$ cat src/rtl/booth_mult_seq.sv
// Sequential radix-2 Booth multiplier, signed or unsigned operands selected per operation.
// Latency: accept at edge E0, out_valid high after edge E0+WIDTH+1; data-independent.
// Backpressure: one operation in flight; in_ready low in BUSY/DONE, p/out_valid held until out_ready.
module booth_mult_seq #(
  parameter int WIDTH = 8
) (
  input  logic               clk,
  input  logic               rst_n,
  input  logic               in_valid,
  output logic               in_ready,
  input  logic [WIDTH-1:0]   a,
  input  logic [WIDTH-1:0]   b,
  input  logic               is_signed,
  output logic               out_valid,
  input  logic               out_ready,
  output logic [2*WIDTH-1:0] p,
  output logic               busy
);

  // Counter must reach WIDTH+1 without wrapping.
  localparam int CNT_W = $clog2(WIDTH + 2);

  typedef enum logic [1:0] {
    S_IDLE = 2'd0,
    S_BUSY = 2'd1,
    S_DONE = 2'd2
  } state_e;

  state_e             state_q, state_d;
  // Upper accumulator: one guard bit above the (WIDTH+1)-bit extended operand range
  // so add/subtract never overflows.
  logic [WIDTH+1:0]   acc_q, acc_d;
  // Extended multiplier; shifts right as product bits shift in from the accumulator.
  logic [WIDTH:0]     q_q, q_d;
  logic               qm1_q, qm1_d;
  // Extended multiplicand, held for the whole operation.
  logic [WIDTH:0]     mcand_q, mcand_d;
  logic [CNT_W-1:0]   cnt_q, cnt_d;
  logic [2*WIDTH-1:0] p_q, p_d;

  logic [WIDTH+1:0]   mcand_sx;
  logic [WIDTH+1:0]   sum;
  logic [WIDTH+1:0]   step_acc;
  logic [WIDTH:0]     step_q;
  logic               step_qm1;
  logic               last_step;
  logic [WIDTH:0]     a_ext;
  logic [WIDTH:0]     b_ext;

  // Operand extension to WIDTH+1 bits: sign bit copied only in signed mode, so unsigned
  // operands become non-negative signed numbers and one Booth datapath serves both modes.
  always_comb begin
    a_ext = {is_signed & a[WIDTH-1], a};
    b_ext = {is_signed & b[WIDTH-1], b};
  end

  // One Booth step: add/subtract multiplicand per (q0, q-1), then arithmetic shift right.
  always_comb begin
    mcand_sx = {mcand_q[WIDTH], mcand_q};
    case ({q_q[0], qm1_q})
      2'b01:   sum = acc_q + mcand_sx;
      2'b10:   sum = acc_q - mcand_sx;
      default: sum = acc_q;
    endcase
    step_acc  = {sum[WIDTH+1], sum[WIDTH+1:1]};
    step_q    = {sum[0], q_q[WIDTH:1]};
    step_qm1  = q_q[0];
    last_step = (cnt_q == CNT_W'(WIDTH));
  end

  // Next-state and datapath control; everything holds unless the current state says otherwise.
  always_comb begin
    state_d = state_q;
    acc_d   = acc_q;
    q_d     = q_q;
    qm1_d   = qm1_q;
    mcand_d = mcand_q;
    cnt_d   = cnt_q;
    p_d     = p_q;
    case (state_q)
      S_IDLE: begin
        if (in_valid) begin
          mcand_d = a_ext;
          q_d     = b_ext;
          acc_d   = '0;
          qm1_d   = 1'b0;
          cnt_d   = '0;
          state_d = S_BUSY;
        end
      end
      S_BUSY: begin
        acc_d = step_acc;
        q_d   = step_q;
        qm1_d = step_qm1;
        cnt_d = cnt_q + CNT_W'(1);
        if (last_step) begin
          // The exact product always fits in the low 2*WIDTH bits of {acc, q},
          // including the signed (-2^(WIDTH-1))^2 corner.
          p_d     = {step_acc[WIDTH-2:0], step_q};
          state_d = S_DONE;
        end
      end
      S_DONE: begin
        if (out_ready) begin
          state_d = S_IDLE;
        end
      end
      default: begin
        state_d = S_IDLE;
      end
    endcase
  end

  // State and datapath registers; reset discards any operation in progress.
  always_ff @(posedge clk or negedge rst_n) begin
    if (!rst_n) begin
      state_q <= S_IDLE;
      acc_q   <= '0;
      q_q     <= '0;
      qm1_q   <= 1'b0;
      mcand_q <= '0;
      cnt_q   <= '0;
      p_q     <= '0;
    end else begin
      state_q <= state_d;
      acc_q   <= acc_d;
      q_q     <= q_d;
      qm1_q   <= qm1_d;
      mcand_q <= mcand_d;
      cnt_q   <= cnt_d;
      p_q     <= p_d;
    end
  end

  // Handshake outputs decode directly from the state register.
  always_comb begin
    in_ready  = (state_q == S_IDLE);
    busy      = (state_q == S_BUSY);
    out_valid = (state_q == S_DONE);
    p         = p_q;
  end

endmodule

$ cat config.mk
export PLATFORM = asap7
export DESIGN_NAME = booth_mult_seq
export DESIGN_NICKNAME = d
export VERILOG_FILES = /design/src/rtl/booth_mult_seq.sv
export SDC_FILE = /design/constraint.sdc
export NUM_CORES = 1
export LEC_CHECK = 0
export ABC_AREA = 1
export ABC_CLOCK_PERIOD_IN_PS = 600
export BUFFER_PORTS_ARGS = -buffer_cell BUFx2_ASAP7_75t_R
export CAP_MARGIN = 20
export CORE_UTILIZATION = 40
export CORNER = WC
export CTS_BUF_LIST = BUFx4_ASAP7_75t_R BUFx8_ASAP7_75t_R BUFx16f_ASAP7_75t_R
export DETAILED_ROUTE_END_ITERATION = 8
export MAX_ROUTING_LAYER = M5
export SLEW_MARGIN = 20
export SYNTH_ARGS = -nofsm -noshare
export SYNTH_HDL_FRONTEND = slang
export SYNTH_SLANG_ARGS = --single-unit
export TNS_END_PERCENT = 5
$ cat constraint.sdc
# times in ps, capacitances in fF
create_clock -name clk -period 600 [get_ports clk]
set_clock_uncertainty 5 [all_clocks]
set_input_delay 120 -clock clk [delete_from_list [all_inputs] [get_ports clk]]
set_output_delay 120 -clock clk [all_outputs]
set_load 0.5 [all_outputs]
==> implementation parameters, run 1 <==
Parameter                              Value

Logic synthesis
  Share of the synthesized area in the top cell type ... 38.68%
  Leading cell types by total area after synthesis ... DFFASRHQNx1_ASAP7_75t_R, AO21x1_ASAP7_75t_R, AOI21x1_ASAP7_75t_R, OAI21x1_ASAP7_75t_R, NOR2x1_ASAP7_75t_R
  Synth warnings ... 1
  Ys async rst share ... 100.0%
  Count of cell types in the netlist ... 31
  Synthesized flop and latch total ... 50
  Gate count after technology mapping ... 384
  Flip-flop cell with the highest count after synthesis ... DFFASRHQNx1_ASAP7_75t_R
  Cell area after synthesis ... 49.00 sq um
  Synthesized area divided by synthesized cell count ... 0.1276 sq um
  Proportion of synthesized chip area in sequential cells ... 38.68%
  Biggest area consumer among synthesized cells ... DFFASRHQNx1_ASAP7_75t_R

CTS
  Buffers inserted during post-CTS setup optimization ... 0
  Clock buffers created by TritonCTS ... 5
  Post-cts gate resize count ... 0
  Root Buffer Master ... BUFx4_ASAP7_75t_R
  Clock insertion delay at the later pin of the skew report ... 85 ps
  Clock transition at the registers of the reported paths ... 45 ps
  Number of H-tree branching levels ... 2
  TritonCTS clock tree ... built
  Hold-fix buffers, CTS ... 0
  Total number of clock tree sinks ... 50
  Longest Clk Path Bufs ... 2

Final layout
  Register cell area after layout ... 18.95 sq um
  Fillers ... 661
  Area of combinational cells with multiple inputs ... 25.49 sq um
  Synthesis-to-layout area growth ... 16.57%
  Fraction of layout cells with a size suffix above 1 ... 20.80%
  Number of diodes added for antenna fixing ... 0
  Number of nets in the layout ... 497
  Post-route core utilization ... 48.01%

Floorplanning
  Floorplan core area ... 119.0 sq um
  Die Footprint ... 170.8 sq um
  IO Count ... 40
  Core Rows ... 40
  Height of the die ... 13.07 microns
  Die outline width ... 13.07 microns
  Starting Density ... 41.19%

Critical path
  Kind of critical path ... reg2reg
  CP Data Required Time ... 649 ps
  Critical path capture point type ... register
  Crit path cell chain ... INVx1, NOR2x1, AO21x1, NAND2x2, NOR2x1, OAI21x1, NAND2x1, XOR2x2, AOI21x1, OAI21x1
  Largest fanout on the critical path ... 7
  Largest delay share family, worst path ... compound AO/OA/AOI/OAI gates
  Crit path max-delay cell type ... DFFASRHQNx1_ASAP7_75t_R
  Delay of the slowest cell on the worst path ... 127 ps
  Type of origin of the critical path ... register
  Crit path DAT ... 611 ps
  Buffers & Inverters on Critical Path ... 1

GRT
  Wire length of the first global-routing pass ... 1539 microns
  Overall overflow remaining after global route ... 0
  Via count of the first global-routing pass ... 3147
  Pin count of the biggest net entering global routing ... 18
  Combined global-route utilization of all metal layers ... 9.230%

STA
  Worst setup margin ... 37.91 ps
  Finish-stage setup viols ... 0
  Relative slew slack ... 30.26%
  Max Clock Freq ... 1779 MHz
  Fraction of the cycle the final worst path needs ... 93.68%
  RSZ-0062 raised after global routing ... no
  Min cycle time layout ... 562.1 ps
  Number of hold-slack violations in the final timing report ... 0
  Slew of the pin with the lowest slew margin ... 223.2 ps
  Hold slack ... 17.03 ps
  Final total negative setup slack ... 0 ps
  Max Slew Vio Count ... 0

Detailed routing
  Routed vias/inst ... 6.140
  Routed WL ... 931 microns
  M2 Routed Length ... 393 microns
  Uppermost layer routed ... M5
  WL M4 ... 58 microns
  Average wire per cell in the routed design ... 1.674 microns
  Total DRC errors in the routed layout ... 0
  Amount of wire on M3 after detailed routing ... 460 microns
  Remaining antenna violation count ... 0
  First-iteration detailed-routing DRC count ... 33
  Total number of vias ... 3414
  First-pass iteration count of the detailed router ... 3

Pwr
  Clock network fraction of total power ... 6.9%
  Combinational cell fraction of total power ... 67.3%
  Switching power ... 285.2 uW
  Power density over cell area ... 10670 nW/um^2
  Net switching share of the total power ... 46.79%
  Maximum VDD drop ... 4159 uV
  P_leak ... 510.8 nW
  Portion of total power attributed to sequential cells ... 25.8%
  Internal cell power ... 323.7 uW

Placement
  Input/output buffers ... 39
  Pre-CTS setup slack ... 36.54 ps
  Global placer's final weighted congestion ... 0.5923
  Post-detailed-placement half-perimeter wirelength ... 732.9 microns

Run status
  Run status ... completed

Hold path
  Hold Path Class ... in2async

Job
  Number of max-cap violations ... 0
power by group through the flow:
stage               sequential (mW)  combinational [mW]  clock [mW]
detailed placement            0.159               0.412           0
global route                  0.160               0.437      0.0451
global placement              0.159               0.408           0
floorplan                     0.152               0.372           0
finish                        0.157               0.410      0.0418
CTS                           0.157               0.413      0.0427
stage by stage:
step,std cells,power [mW],area [sq um]
2_1_floorplan,433,0.5236,51.15
3_3_place_gp,544,0.5670,55.70
3_5_place_dp,546,0.5718,56.10
4_1_cts,554,0.6129,56.89
5_1_grt,556,0.6421,57.12
6_report,556,0.6094,57.12
cell families (layout without fill, tap and decap cells):
family                     count (synthesis)  in the layout  synth area share (%)
adders and majority gates                  1              1                0.4165
xor gates and xnor gates                   6              6                 1.964
AOI/OAI and AO/OA                        134            134                 29.40
buffers and inverters                     87            130                 9.223
DFF                                       50             50                 38.68
and+or+nand+nor                          105            105                 20.23
other                                      1             50               0.08926
flip-flops by register name, indices dropped and copies added, names as in the netlist:
name and flops:
acc_q 9, cnt_q 4, mcand_q 9, p 16, q_q 9, qm1_q 1, state_q 2
cell usage after synthesis (2+ instances only):
| cell type | instances |
|---|---|
| AO32x1_ASAP7_75t_R | 4 |
| AOI21x1_ASAP7_75t_R | 30 |
| AO21x1_ASAP7_75t_R | 47 |
| AO22x1_ASAP7_75t_R | 10 |
| NAND2x1_ASAP7_75t_R | 24 |
| OAI22x1_ASAP7_75t_R | 3 |
| OR3x1_ASAP7_75t_R | 3 |
| NOR3x1_ASAP7_75t_R | 2 |
| XOR2x2_ASAP7_75t_R | 5 |
| OAI21x1_ASAP7_75t_R | 30 |
| BUFx4f_ASAP7_75t_R | 3 |
| BUFx2_ASAP7_75t_R | 15 |
| AND3x1_ASAP7_75t_R | 10 |
| NAND3x1_ASAP7_75t_R | 5 |
| DFFASRHQNx1_ASAP7_75t_R | 50 |
| OA21x2_ASAP7_75t_R | 8 |
| NAND2x2_ASAP7_75t_R | 2 |
| AND2x2_ASAP7_75t_R | 16 |
| INVx1_ASAP7_75t_R | 67 |
| NOR2x1_ASAP7_75t_R | 39 |
layout make-up:
cell class | instances | area share, %
clock buffers | 7 | 1.251
clock inverters | 1 | 0.1276
inverters | 68 | 5.232
multi-input cells | 246 | 44.61
flip-flops and latches | 50 | 33.18
well taps | 80 | 4.084
tie cells | 50 | 3.828
repair buffers | 54 | 7.682
worst paths after layout:
kind / start / endpoint / slack [ps] / depth (start not counted)
setup / recovery: qm1_q$_DFFE_PN0P_ / p[15]$_DFFE_PN0P_ / 38 / 10
hold / removal: rst_n / q_q[8]$_DFFE_PN0P_ / 17 / 1
setup reg to reg: qm1_q$_DFFE_PN0P_ / p[15]$_DFFE_PN0P_ / 38 / 10
hold reg to reg: q_q[7]$_DFFE_PN0P_ / q_q[7]$_DFFE_PN0P_ / 82 / 1
max in group asynchronous: rst_n / cnt_q[0]$_DFFE_PN0P_ / 451 / 3
min in group clk: a[5] / mcand_q[5]$_DFFE_PN0P_ / 52 / 2
placed cells by master (no fill, tap or decap), drive strengths merged, types with 2 or more instances in the layout:
cell type / count
INV: 69
DFFASRHQN: 50
AOI21: 30
OAI22: 3
AND3: 10
XOR2: 5
AO22: 10
TIEHI: 50
NAND2: 26
AO32: 4
NOR2: 39
BUF: 61
AO21: 47
NOR3: 2
AND2: 17
OA21: 8
OAI21: 30
OR3: 3
NAND3: 5
metal layers:
| metal | GRT usage [%] | up-vias |
|---|---|---|
| M7 | - | - |
| M2 | 17.25 | 1896 |
| M1 | - | 1374 |
| M6 | - | 0 |
| M3 | 14.10 | 124 |
| M4 | 1.738 | 20 |
| M5 | 1.451 | 0 |
Note: power is estimated with default switching activity, not from simulation.
==> run 2: changes to the inputs <==
--- a/config.mk
+++ b/config.mk
@@ -9,11 +9,13 @@
 export ABC_CLOCK_PERIOD_IN_PS = 600
 export BUFFER_PORTS_ARGS = -buffer_cell BUFx2_ASAP7_75t_R
 export CAP_MARGIN = 20
-export CORE_UTILIZATION = 40
+export CORE_UTILIZATION = 60
 export CORNER = WC
 export CTS_BUF_LIST = BUFx4_ASAP7_75t_R BUFx8_ASAP7_75t_R BUFx16f_ASAP7_75t_R
 export DETAILED_ROUTE_END_ITERATION = 8
 export MAX_ROUTING_LAYER = M5
+export PLACE_DENSITY = 0.83
+export RECOVER_POWER = 50
 export SLEW_MARGIN = 20
 export SYNTH_ARGS = -nofsm -noshare
 export SYNTH_HDL_FRONTEND = slang
==> implementation parameters, run 2 (synthesized netlist as in run 1, its figures left out) <==
Parameter                              Value

Pwr
  Maximum VDD drop ... 3216 uV (-23%)
  P_leak ... 501.1 nW (-1.9%)
  Total power consumption of the routed design ... 612.9 uW (+0.56%)
  Power density over cell area ... 10860 nW/um^2 (+1.8%)

CTS
  Root Buffer Master ... BUFx4_ASAP7_75t_R
  Buffers inserted during post-CTS setup optimization ... 0 (unchanged)
  Longest Clk Path Bufs ... 2 (unchanged)
  Total number of clock tree sinks ... 50 (unchanged)
  Clock transition at the registers of the reported paths ... 44 ps (about the same)
  Clock buffers created by TritonCTS ... 5 (unchanged)
  Post-cts gate resize count ... 0 (unchanged)
  Hold-fix buffers, CTS ... 0 (unchanged)
  Number of H-tree branching levels ... 2 (unchanged)
  Clock insertion delay at the later pin of the skew report ... 83 ps (-2 ps)
  TritonCTS clock tree ... built

Detailed routing
  First-iteration detailed-routing DRC count ... 78 (+140%)
  Average wire per cell in the routed design ... 1.630 microns (-2.6%)
  Total number of vias ... 3482 (+2.0%)
  Routed vias/inst ... 6.436 (+4.8%)
  Remaining antenna violation count ... 0 (unchanged)
  First-pass iteration count of the detailed router ... 6 (+3)
  Routed WL ... 882 microns (-5.3%)
  Total DRC errors in the routed layout ... 0 (unchanged)

Critical path
  Critical path capture point type ... register
  Largest fanout on the critical path ... 7 (unchanged)
  Type of origin of the critical path ... register
  Crit path DAT ... 613 ps (+2 ps)
  Kind of critical path ... reg2reg
  CP Data Required Time ... 644 ps (-5 ps)

Final layout
  Leading cell type in the layout, fill and taps excluded ... INVx1_ASAP7_75t_R
  Number of nets in the layout ... 496 (-0.20%)
  Post-route core utilization ... 70.63% (+23 points)
  Final instance area ... 56.41 sq um (-1.3%)
  Fraction of layout cells with a size suffix above 1 ... 20.63% (-0.17 points)
  Flip-flop count of the largest register, all copies and words added ... 16 (unchanged)
  Number of diodes added for antenna fixing ... 0 (unchanged)
  Synthesis-to-layout area growth ... 15.12%
  Most frequent cells in the layout ... INVx1_ASAP7_75t_R, BUFx2_ASAP7_75t_R, DFFASRHQNx1_ASAP7_75t_R, TIEHIx1_ASAP7_75t_R, AO21x1_ASAP7_75t_R

Floorplanning
  Die outline width ... 11.04 microns (-16%)
  Starting Density ... 61.35% (+20 points)
  Core Rows ... 33 (-18%)
  Floorplan core area ... 79.87 sq um (-33%)
  IO Count ... 40 (unchanged)
  Height of the die ... 11.04 microns (-16%)
  Die Footprint ... 121.8 sq um (-29%)

STA
  Finish-stage setup viols ... 0 (unchanged)
  Final total negative setup slack ... 0 ps (unchanged)
  Min cycle time layout ... 569.0 ps (+6.952 ps)
  Max Slew Vio Count ... 0 (unchanged)
  Number of hold-slack violations in the final timing report ... 0 (unchanged)
  Slew of the pin with the lowest slew margin ... 221.3 ps (-1.903 ps)
  RSZ-0062 raised after global routing ... no
  Hold slack ... 47.42 ps (+30.39 ps)
  Max Clock Freq ... 1757 MHz (-1.2%)
  Fraction of the cycle the final worst path needs ... 94.84% (+1.2 points)
  Relative slew slack ... 30.85% (+0.59 points)

Run status
  Run status ... completed

Placement
  Area post-placement ... 55.27 sq um (-1.5%)
  Global placer's final weighted congestion ... 0.5657 (-4.5%)
  Input/output buffers ... 39 (unchanged)
  Post-detailed-placement half-perimeter wirelength ... 708.4 microns (-3.3%)

GRT
  Combined global-route utilization of all metal layers ... 12.04% (+2.8 points)
  Overall overflow remaining after global route ... 0 (unchanged)
  Pin count of the biggest net entering global routing ... 28 (+10)
  Wire length of the first global-routing pass ... 1487 microns (-3.4%)
  Via count of the first global-routing pass ... 3267 (+3.8%)

Hold path
  Hold Path Class ... in2async

Job
  Number of max-cap violations ... 0 (unchanged)
-- run 2: changes by cell type in the layout (fill, tap and decap cells not counted), sizes merged --
| cell | delta |
|---|---|
| BUF | -1 |
-- run 2: power by group --
part / internal (mW) / switching (mW) / total [mW]
registers: 0.126 / 0.0324 / 0.158
clock network: 0.0215 / 0.0245 / 0.0460
logic: 0.180 / 0.229 / 0.409
-- run 2: metrics by stage --
stage	worst slack, ps	instances
after floorplan	56.36	433
after global placement	47.18	531
after detailed placement	36.58	531
after CTS	33.02	539
after global routing	7.624	541
final	30.96	541
-- run 2: final timing paths --
| check | cells after the start | from | slack [ps] | endpoint |
|---|---|---|---|---|
| min | 1 | rst_n | 47 | p[2]$_DFFE_PN0P_ |
| max | 10 | qm1_q$_DFFE_PN0P_ | 31 | p[15]$_DFFE_PN0P_ |
| min reg2reg | 1 | q_q[7]$_DFFE_PN0P_ | 86 | q_q[7]$_DFFE_PN0P_ |
| max in group asynchronous | 2 | rst_n | 366 | acc_q[5]$_DFFE_PN0P_ |
| min in group clk | 2 | a[2] | 55 | mcand_q[2]$_DFFE_PN0P_ |
| max reg2reg | 10 | qm1_q$_DFFE_PN0P_ | 31 | p[15]$_DFFE_PN0P_ |
-- run 2: per-layer routing --
layer  up-vias  wire length (microns)  share of wire (%)  global-route usage, %
M1        1372                      -                  -                      -
M2        1914                    323                 37                  21.82
M3         178                    459                 52                  19.59
M4          18                     86                9.8                  2.201
M5           0                     13                1.5                  1.229
M6           0                      0                  0                      -
M7           -                      0                  0                      -
-- run 2: layout make-up --
cell class	count	area (sq um)
repair buffers	53	3.907
fillers	433	23.46
flip-flops and latches	50	18.95
multi-input cells	246	25.49
well taps	66	1.925
inverters	68	2.989
clock buffers	7	0.8602
tie cells	50	2.187
clock inverters	1	0.1021
-- run 2: worst max-delay path, stage by stage (launching register included) --
cell                     delay, ps
DFFASRHQNx1_ASAP7_75t_R        128
INVx1_ASAP7_75t_R               37
NOR2x1_ASAP7_75t_R              54
AO21x1_ASAP7_75t_R              69
NAND2x2_ASAP7_75t_R             39
NOR2x1_ASAP7_75t_R              23
OAI21x1_ASAP7_75t_R             44
NAND2x1_ASAP7_75t_R             33
XOR2x2_ASAP7_75t_R              57
AOI21x1_ASAP7_75t_R             19
OAI21x1_ASAP7_75t_R             24
==> run 3: changes to the inputs <==
--- a/config.mk
+++ b/config.mk
@@ -9,12 +9,13 @@
 export ABC_CLOCK_PERIOD_IN_PS = 600
 export BUFFER_PORTS_ARGS = -buffer_cell BUFx2_ASAP7_75t_R
 export CAP_MARGIN = 20
-export CORE_UTILIZATION = 60
+export CORE_UTILIZATION = 61
 export CORNER = WC
-export CTS_BUF_LIST = BUFx4_ASAP7_75t_R BUFx8_ASAP7_75t_R BUFx16f_ASAP7_75t_R
+export CTS_BUF_LIST = BUFx4_ASAP7_75t_R
+export CTS_CLUSTER_DIAMETER = 5
 export DETAILED_ROUTE_END_ITERATION = 8
 export MAX_ROUTING_LAYER = M5
-export PLACE_DENSITY = 0.83
+export PLACE_DENSITY = 0.84
 export RECOVER_POWER = 50
 export SLEW_MARGIN = 20
 export SYNTH_ARGS = -nofsm -noshare
==> implementation parameters, run 3 (synthesized netlist as in run 1, its figures left out) <==
Parameter                              Value

Detailed routing
  Total DRC errors in the routed layout ... 0 (unchanged)
  Total number of vias ... 3479 (-0.086%)
  Routed WL ... 893 microns (+1.2%)
  WL M4 ... 80 microns (-7.0%)
  Average wire per cell in the routed design ... 1.657 microns (+1.6%)
  Remaining antenna violation count ... 0 (unchanged)
  Amount of wire on M3 after detailed routing ... 460 microns (+0.22%)
  First-pass iteration count of the detailed router ... 4 (-2)
  First-iteration detailed-routing DRC count ... 77 (-1.3%)
  M2 Routed Length ... 334 microns (+3.4%)
  Routed vias/inst ... 6.455 (+0.28%)

Placement
  Input/output buffers ... 39 (unchanged)
  Post-detailed-placement half-perimeter wirelength ... 720.9 microns (+1.8%)
  Global placer's final weighted congestion ... 0.5805 (+2.6%)

Hold path
  Critical hold path startpoint ... a[6]
  Hold Path Class ... in2reg
  WHS Endpoint ... mcand_q[6]$_DFFE_PN0P_
  Cell depth of the worst min-delay path ... 2

Critical path
  Crit path DAT ... 606 ps (-7 ps)
  Largest fanout on the critical path ... 7 (unchanged)
  Type of origin of the critical path ... register
  Startpoint of the worst-slack reg-to-reg timing path ... qm1_q$_DFFE_PN0P_
  Reg-to-reg endpoint ... acc_q[6]$_DFFE_PN0P_
  Kind of critical path ... reg2reg
  CP Data Required Time ... 647 ps (+3 ps)
  Register-to-register path setup slack ... 40 ps (+9 ps)
  Reg2Reg Depth ... 11 (+1)
  Critical path capture point type ... register

Pwr
  Combinational cell fraction of total power ... 67.9% (+1.2 points)
  Power density over cell area ... 10870 nW/um^2 (about the same)
  Net switching share of the total power ... 47.51% (+0.88 points)
  Maximum VDD drop ... 3074 uV (-4.4%)
  Portion of total power attributed to sequential cells ... 25.6% (-0.2 points)
  P_leak ... 493.9 nW (-1.4%)
  Internal cell power ... 319.6 uW (-2.1%)
  Clock network fraction of total power ... 6.5% (-1.0 points)
  Switching power ... 289.7 uW (+1.4%)

Floorplanning
  IO Count ... 40 (unchanged)
  Die Footprint ... 120.2 sq um (-1.4%)
  Floorplan core area ... 76.98 sq um (-3.6%)
  Die outline width ... 10.96 microns (-0.68%)
  Core Rows ... 32 (-3.0%)
  Starting Density ... 63.66% (+2.3 points)
  Height of the die ... 10.96 microns (-0.68%)

GRT
  M3 routing resource usage after global routing ... 19.94% (+0.35 points)
  Most utilized layer in the global route result ... M2
  Wire length of the first global-routing pass ... 1484 microns (-0.20%)
  Via count of the first global-routing pass ... 3279 (+0.37%)
  M2 usage ... 21.54% (-0.27 points)
  M4 Resource Use GR ... 1.828% (-0.37 points)
  Overall overflow remaining after global route ... 0 (unchanged)
  Combined global-route utilization of all metal layers ... 12.21% (+0.17 points)
  Pin count of the biggest net entering global routing ... 33 (+18%)

STA
  Relative slew slack ... 26.78% (-4.1 points)
  RSZ-0062 raised after global routing ... no
  Max Slew Vio Count ... 0 (unchanged)
  Max Clock Freq ... 1787 MHz (+1.7%)
  Slew of the pin with the lowest slew margin ... 234.3 ps (+13.04 ps)
  Finish-stage setup viols ... 0 (unchanged)
  Min cycle time layout ... 559.5 ps (-9.494 ps)
  Final total negative setup slack ... 0 ps (unchanged)
  Hold slack ... 53.98 ps (+6.565 ps)
  Number of hold-slack violations in the final timing report ... 0 (unchanged)
  Fraction of the cycle the final worst path needs ... 93.26% (-1.6 points)

CTS
  Longest Clk Path Bufs ... 2 (unchanged)
  Clock buffers created by TritonCTS ... 5 (unchanged)
  Number of H-tree branching levels ... 2 (unchanged)
  Hold-fix buffers, CTS ... 0 (unchanged)
  Clock insertion delay at the later pin of the skew report ... 85 ps (+2 ps)
  Buffers inserted during post-CTS setup optimization ... 0 (unchanged)
  Root Buffer Master ... BUFx4_ASAP7_75t_R
  TritonCTS clock tree ... built
  Total number of clock tree sinks ... 50 (unchanged)
  Clock transition at the registers of the reported paths ... 43 ps (about the same)
  Post-cts gate resize count ... 0 (unchanged)

Final layout
  Flip-flop count of the largest register, all copies and words added ... 16 (unchanged)
  Number of nets in the layout ... 496 (unchanged)
  Leading cell type in the layout, fill and taps excluded ... INVx1_ASAP7_75t_R
  Synthesis-to-layout area growth ... 14.52%
  Fraction of layout cells with a size suffix above 1 ... 20.63% (unchanged)
  Most frequent cells in the layout ... INVx1_ASAP7_75t_R, BUFx2_ASAP7_75t_R, DFFASRHQNx1_ASAP7_75t_R, TIEHIx1_ASAP7_75t_R, AO21x1_ASAP7_75t_R
  Number of diodes added for antenna fixing ... 0 (unchanged)

Job
  Number of max-cap violations ... 0 (unchanged)

Run status
  Run status ... completed
==> run 3: cell count changes in the layout (fill, tap and decap cells not counted) <==
cell	change
BUFx8_ASAP7_75t_R	-2
BUFx3_ASAP7_75t_R	+1
BUFx4f_ASAP7_75t_R	-1
INVx2_ASAP7_75t_R	+1
INVx3_ASAP7_75t_R	+1
INVx5_ASAP7_75t_R	-1
INVx6_ASAP7_75t_R	+1
==> run 3: worst max-delay path, cell delays in order (launching register included) <==
cell                     delay (ps)
DFFASRHQNx1_ASAP7_75t_R         110
BUFx3_ASAP7_75t_R                44
NAND2x2_ASAP7_75t_R              36
OAI21x1_ASAP7_75t_R              48
AND2x4_ASAP7_75t_R               49
NAND2x2_ASAP7_75t_R              26
NOR2x1_ASAP7_75t_R               23
OAI21x1_ASAP7_75t_R              44
NAND2x1_ASAP7_75t_R              33
XOR2x2_ASAP7_75t_R               57
AOI21x1_ASAP7_75t_R              21
OAI21x1_ASAP7_75t_R              27
==> run 3: final cells by class <==
type / count / area, sq um
clock inverters: 3 / 0.2479
fillers: 401 / 20.86
clock buffers: 5 / 0.5103
tie cells: 50 / 2.187
inverters: 68 / 2.989
well taps: 64 / 1.866
repair buffers: 53 / 3.878
multi-input cells: 246 / 25.49
flip-flops and latches: 50 / 18.95
==> run 3: layer usage <==
layer	part of all wire [%]	vias up
M1	-	1372
M7	0	-
M2	37	1889
M3	52	194
M4	9.0	24
M5	1.9	0
M6	0	0
==> run 3: worst max path at each step <==
stage,start,endpoint,slack (ps),cells after the start
global route,q_q[0]$_DFFE_PN0P_,acc_q[6]$_DFFE_PN0P_,21,11
finish,qm1_q$_DFFE_PN0P_,acc_q[6]$_DFFE_PN0P_,40,11
detailed placement,qm1_q$_DFFE_PN0P_,acc_q[6]$_DFFE_PN0P_,27,10
global placement,qm1_q$_DFFE_PN0P_,p[15]$_DFFE_PN0P_,46,10
floorplan,qm1_q$_DFFE_PN0P_,acc_q[7]$_DFFE_PN0P_,56,11
CTS,qm1_q$_DFFE_PN0P_,acc_q[6]$_DFFE_PN0P_,22,10
==> run 3: power by group through the flow <==
stage	clock (mW)	sequential, mW	combinational (mW)
after floorplan	0	0.152	0.372
after global placement	0	0.158	0.403
after detailed placement	0	0.159	0.412
after CTS	0.0400	0.157	0.412
after global routing	0.0421	0.159	0.436
final	0.0398	0.156	0.414
==> run 3: stage by stage <==
| step | cells | area [sq um] | setup WS (ps) | util, % | power [mW] |
|---|---|---|---|---|---|
| after floorplan | 433 | 51.15 | 56.36 | - | 0.5236 |
| after global placement | 529 | 55.21 | 45.65 | 71.72 | 0.5609 |
| after detailed placement | 529 | 55.21 | 27.41 | 71.72 | 0.5704 |
| after CTS | 537 | 55.97 | 21.93 | 72.71 | 0.6087 |
| after global routing | 539 | 56.12 | 20.71 | 72.90 | 0.6363 |
| final | 539 | 56.12 | 40.46 | 72.90 | 0.6098 |
